--- src/rtl/adder_17.sv ---
// rtl/adder_17.sv - 17-bit registered adder built from 4-bit carry-lookahead groups plus a 1-bit top slice
// Optional overflow flag V is present when ADDER17_OVF_EN is defined.
module adder_17 (
  input  logic        clk,
  input  logic        rst_n,
  input  logic [16:0] A,
  input  logic [16:0] B,
  output logic [16:0] S,
  output logic        Cout
`ifdef ADDER17_OVF_EN
  ,
  output logic        V
`endif
);

  logic [16:0] p;
  logic [16:0] g;
  logic [16:0] sum_c;
  logic        cout_c;
  logic [4:0]  c;
  logic [3:0]  gp;
  logic [3:0]  gg;
  logic [4:0]  ci;

  assign p = A ^ B;
  assign g = A & B;

  // c[k] is the carry into group k; each group resolves its carries from c[k] alone
  always_comb begin
    c      = '0;
    sum_c  = '0;
    cout_c = 1'b0;
    gp     = '0;
    gg     = '0;
    ci     = '0;
    for (int k = 0; k < 4; k++) begin
      gp    = p[4*k +: 4];
      gg    = g[4*k +: 4];
      ci[0] = c[k];
      ci[1] = gg[0] | (gp[0] & ci[0]);
      ci[2] = gg[1] | (gp[1] & gg[0]) | (gp[1] & gp[0] & ci[0]);
      ci[3] = gg[2] | (gp[2] & gg[1]) | (gp[2] & gp[1] & gg[0])
            | (gp[2] & gp[1] & gp[0] & ci[0]);
      ci[4] = gg[3] | (gp[3] & gg[2]) | (gp[3] & gp[2] & gg[1])
            | (gp[3] & gp[2] & gp[1] & gg[0])
            | (gp[3] & gp[2] & gp[1] & gp[0] & ci[0]);
      sum_c[4*k +: 4] = gp ^ ci[3:0];
      c[k+1]          = ci[4];
    end
    sum_c[16] = p[16] ^ c[4];
    cout_c    = g[16] | (p[16] & c[4]);
  end

  always_ff @(posedge clk) begin
    if (!rst_n) begin
      S    <= '0;
      Cout <= 1'b0;
    end else begin
      S    <= sum_c;
      Cout <= cout_c;
    end
  end

`ifdef ADDER17_OVF_EN
  // Signed overflow: like-signed operands producing a result of the other sign
  always_ff @(posedge clk) begin
    if (!rst_n) V <= 1'b0;
    else        V <= (A[16] == B[16]) && (sum_c[16] != A[16]);
  end
`endif

endmodule

--- config.mk ---
export PLATFORM = asap7
export DESIGN_NAME = adder_17
export DESIGN_NICKNAME = d
export VERILOG_FILES = /design/src/rtl/adder_17.sv
export SDC_FILE = /design/constraint.sdc
export NUM_CORES = 1
export LEC_CHECK = 0
export BUFFER_PORTS_ARGS = -buffer_cell BUFx3_ASAP7_75t_R
export CORE_ASPECT_RATIO = 0.8
export CORE_MARGIN = 1
export CORE_UTILIZATION = 46
export CORNER = TC
export DETAILED_ROUTE_END_ITERATION = 10
export GPL_TIMING_DRIVEN = 0
export PLACE_DENSITY = 0.78
export RECOVER_POWER = 100
export SKIP_CTS_REPAIR_TIMING = 1
export SYNTH_ARGS = -nofsm -noshare
export SYNTH_HDL_FRONTEND = slang
export SYNTH_SLANG_ARGS = --single-unit
--- constraint.sdc ---
# times in ps, capacitances in fF
create_clock -name clk -period 330 [get_ports clk]
set_clock_uncertainty 20 [all_clocks]
set_input_delay 49.5 -clock clk [delete_from_list [all_inputs] [get_ports clk]]
set_output_delay 49.5 -clock clk [all_outputs]
set_load 0.5 [all_outputs]
==> summary.txt <==
Layout
  – # diodes: 0
  – Share of layout cells above drive strength 1: 54.8%
  – Final Util: between 60 and 70%
  – Area growth from synthesis to layout: 34.8%
  – Commonest cells after routing, fill and taps aside: BUFx3, INVx1, DFFHQNx1
  – Final std cells w/o fill: 252
  – Nets: 257
  – Final non-filler cell area: 26.1 µm²
  – Fillers: ~200
  – Commonest non-fill, non-tap cell in the layout: BUFx3

Synthesis
  – Syn Area/Cell: ~0.13 µm²
  – Synthesized instance count: 150
  – Register bit total from synthesis: 18
  – Synth Net Count: about 200
  – Ys async rst share: 0%
  – Count of cell types in the netlist: 33
  – Post-Syn Area: ~19 µm²
  – Seq/Total Area, Yosys: 27.1%
  – Dominant synthesized flop cell: DFFHQNx1
  – Syn. warnings: 1

Clocking
  – CTS tree: done
  – Bufs on Longest Clock Path: 2
  – Clock root cell: BUFx2
  – Htree depth: 1
  – Clock sink count: 18
  – TritonCTS buffer count: 3
  – Clock-pin transition on the worst setup and hold timing paths: 28 ps

Placement
  – I/O Buffers: between 50 and 60
  – DP Cell Count: between 200 and 250
  – RePlAce Congestion: 0.470
  – Hpwl dp: 312 µm
  – Place WS: -69.3 ps
  – Post-DP Area: 25.3 µm²

Power
  – Seq pwr share: just over 40%
  – Switching share of power: around 29%
  – Lkg Pwr: 20.8 nW
  – Total power: 194 µW
  – Psw: about 56 µW
  – PD cells: 7430 nW/µm²
  – Worst vdd ir: ~2.1 mV
  – Clk pwr share: between 10% and 20%
  – Pint: 138 µW
  – Comb pwr share: between 40% and 50%

Critical path
  – Worst path cell trace: BUFx12f, AND2x4, FAx1, INVx1, MAJx2, MAJx2, FAx1, INVx1, FAx1, FAx1, XOR2x2, AND2x2
  – WP buf/inv: 3
  – Critical path's largest stage delay: 38 ps
  – Slowest CP cell: XOR2x2
  – Most common cell on crit path: FAx1
  – WP data required: 342 ps
  – Critical path depth: 12
  – Critical path type: input pin to flop
  – Worst path arrival time: 345 ps
  – Crit path max fanout: 4
  – CP Capture Type: flop
  – Cell family with most CP delay: adder cells
  – Nature of the critical path startpoint: input pin

Route
  – DR iter-0 viols: a little over 40
  – Final WL: 343 µm
  – DRC viols: 0
  – Post-DRT Antenna Nets: 0
  – Post-DR vias/cell: 5.54
  – Wire length per cell: about 1.4 µm
  – DR pass1 iterations: 2
  – WL M2: 115 µm
  – M4 wire length: between 20 and 30 µm
  – DR vias: around 1400
  – Routed wl M3: 172 µm

STA
  – Max Slew Vio Count: 0
  – Final WS setup: -2.45 ps
  – Final Hold Viols: 0
  – Fin crit period: 332 ps
  – RSZ-0062 raised after global routing: yes
  – Post-route setup TNS: -2.45 ps
  – Worst-Margin Slew: 105 ps
  – Final period util: 101%
  – Max-slew headroom: 67.1%
  – Maximum clock rate: roughly 3.0 GHz
  – Count of final setup violators: 1
  – Fin Hold WS: 14.9 ps

Run
  – Maximum Capacitance Violations: 0

Global route
  – Largest net degree at the start of global routing: 11
  – First-pass GRT wire length: 579 µm
  – Total gr overflow: 0
  – Gr usage total: 6.13%
  – Vias in the first global route: 1538

Floorplan
  – Die H: 7.80 µm
  – Top-Level Pins: 54
  – Die area: 72.1 µm²
  – Rows: 21
  – Area of the core: 40.7 µm²
  – Initial Util: 47.5%
  – Die W: 9.25 µm

Status
  – Failing checks: negative setup slack
  – Status: finished with violations

Hold path
  – Worst Hold Depth: 3
  – Hold Crit Class: input pin to flop
state kept, by name, summed over array words and instances (netlist names):
signal / cells
Cout: 1
S: 17
logic make-up after synthesis:
family                     count (synthesis)  synth area share, %
and+or+nand+nor                           41                 20.6
buffers and inverters                     33                 7.62
AOI/OAI and AO/OA                         27                 17.6
DFF                                       18                 27.1
adders and majority gates                 15                 13.6
xor gates and xnor gates                  16                 13.4
power by group through the flow:
stage               logic (mW)  registers [mW]  clock network [mW]
CTS                     0.0867          0.0782              0.0276
floorplan               0.0550          0.0805                   0
global route            0.0925          0.0784              0.0296
detailed placement      0.0865          0.0809                   0
finish                  0.0884          0.0781              0.0271
global placement        0.0853          0.0807                   0
synthesized netlist by cell type, types with 2 or more instances:
cell type,count,area share [%]
AND2x2,15,6.8
AND3x1,2,0.90
AO21x1,7,3.2
AO21x2,2,1.1
AO221x2,2,1.7
AOI211x1,3,2.7
DFFHQNx1,18,27
FAx1,9,9.5
INVx1,32,7.2
MAJx2,6,4.1
NAND2x1,7,3.2
NOR2x1,9,4.1
OA211x2,3,1.8
OA21x2,3,1.6
XNOR2x2,3,2.5
XOR2x1,2,1.8
XOR2x2,11,9.1
per-layer routing:
metal	vias to the layer above	track usage [%]	part of all wire (%)
M1	577	-	-
M2	699	11.9	34
M3	82	13.1	50
M5	2	3.51	7.9
M4	36	1.52	7.9
M7	-	0	0
M6	0	0	0
path summary, 6_finish.rpt:
kind   from     to
max    B[0]   S[7]
min   A[16]  S[16]
cell type report:
| type | count | area (µm²) | share of cell area, % |
|---|---|---|---|
| inverter | 32 | 1.40 | 5.37 |
| timing repair buffer | 57 | 5.22 | 20.0 |
| clock buffer | 3 | 0.219 | 0.839 |
| multi-input combinational | 99 | 12.7 | 48.6 |
| tap | 42 | 1.22 | 4.70 |
| buffer | 1 | 0.0729 | 0.280 |
| sequential | 18 | 5.25 | 20.1 |
Note: power is estimated with default switching activity, not from simulation.
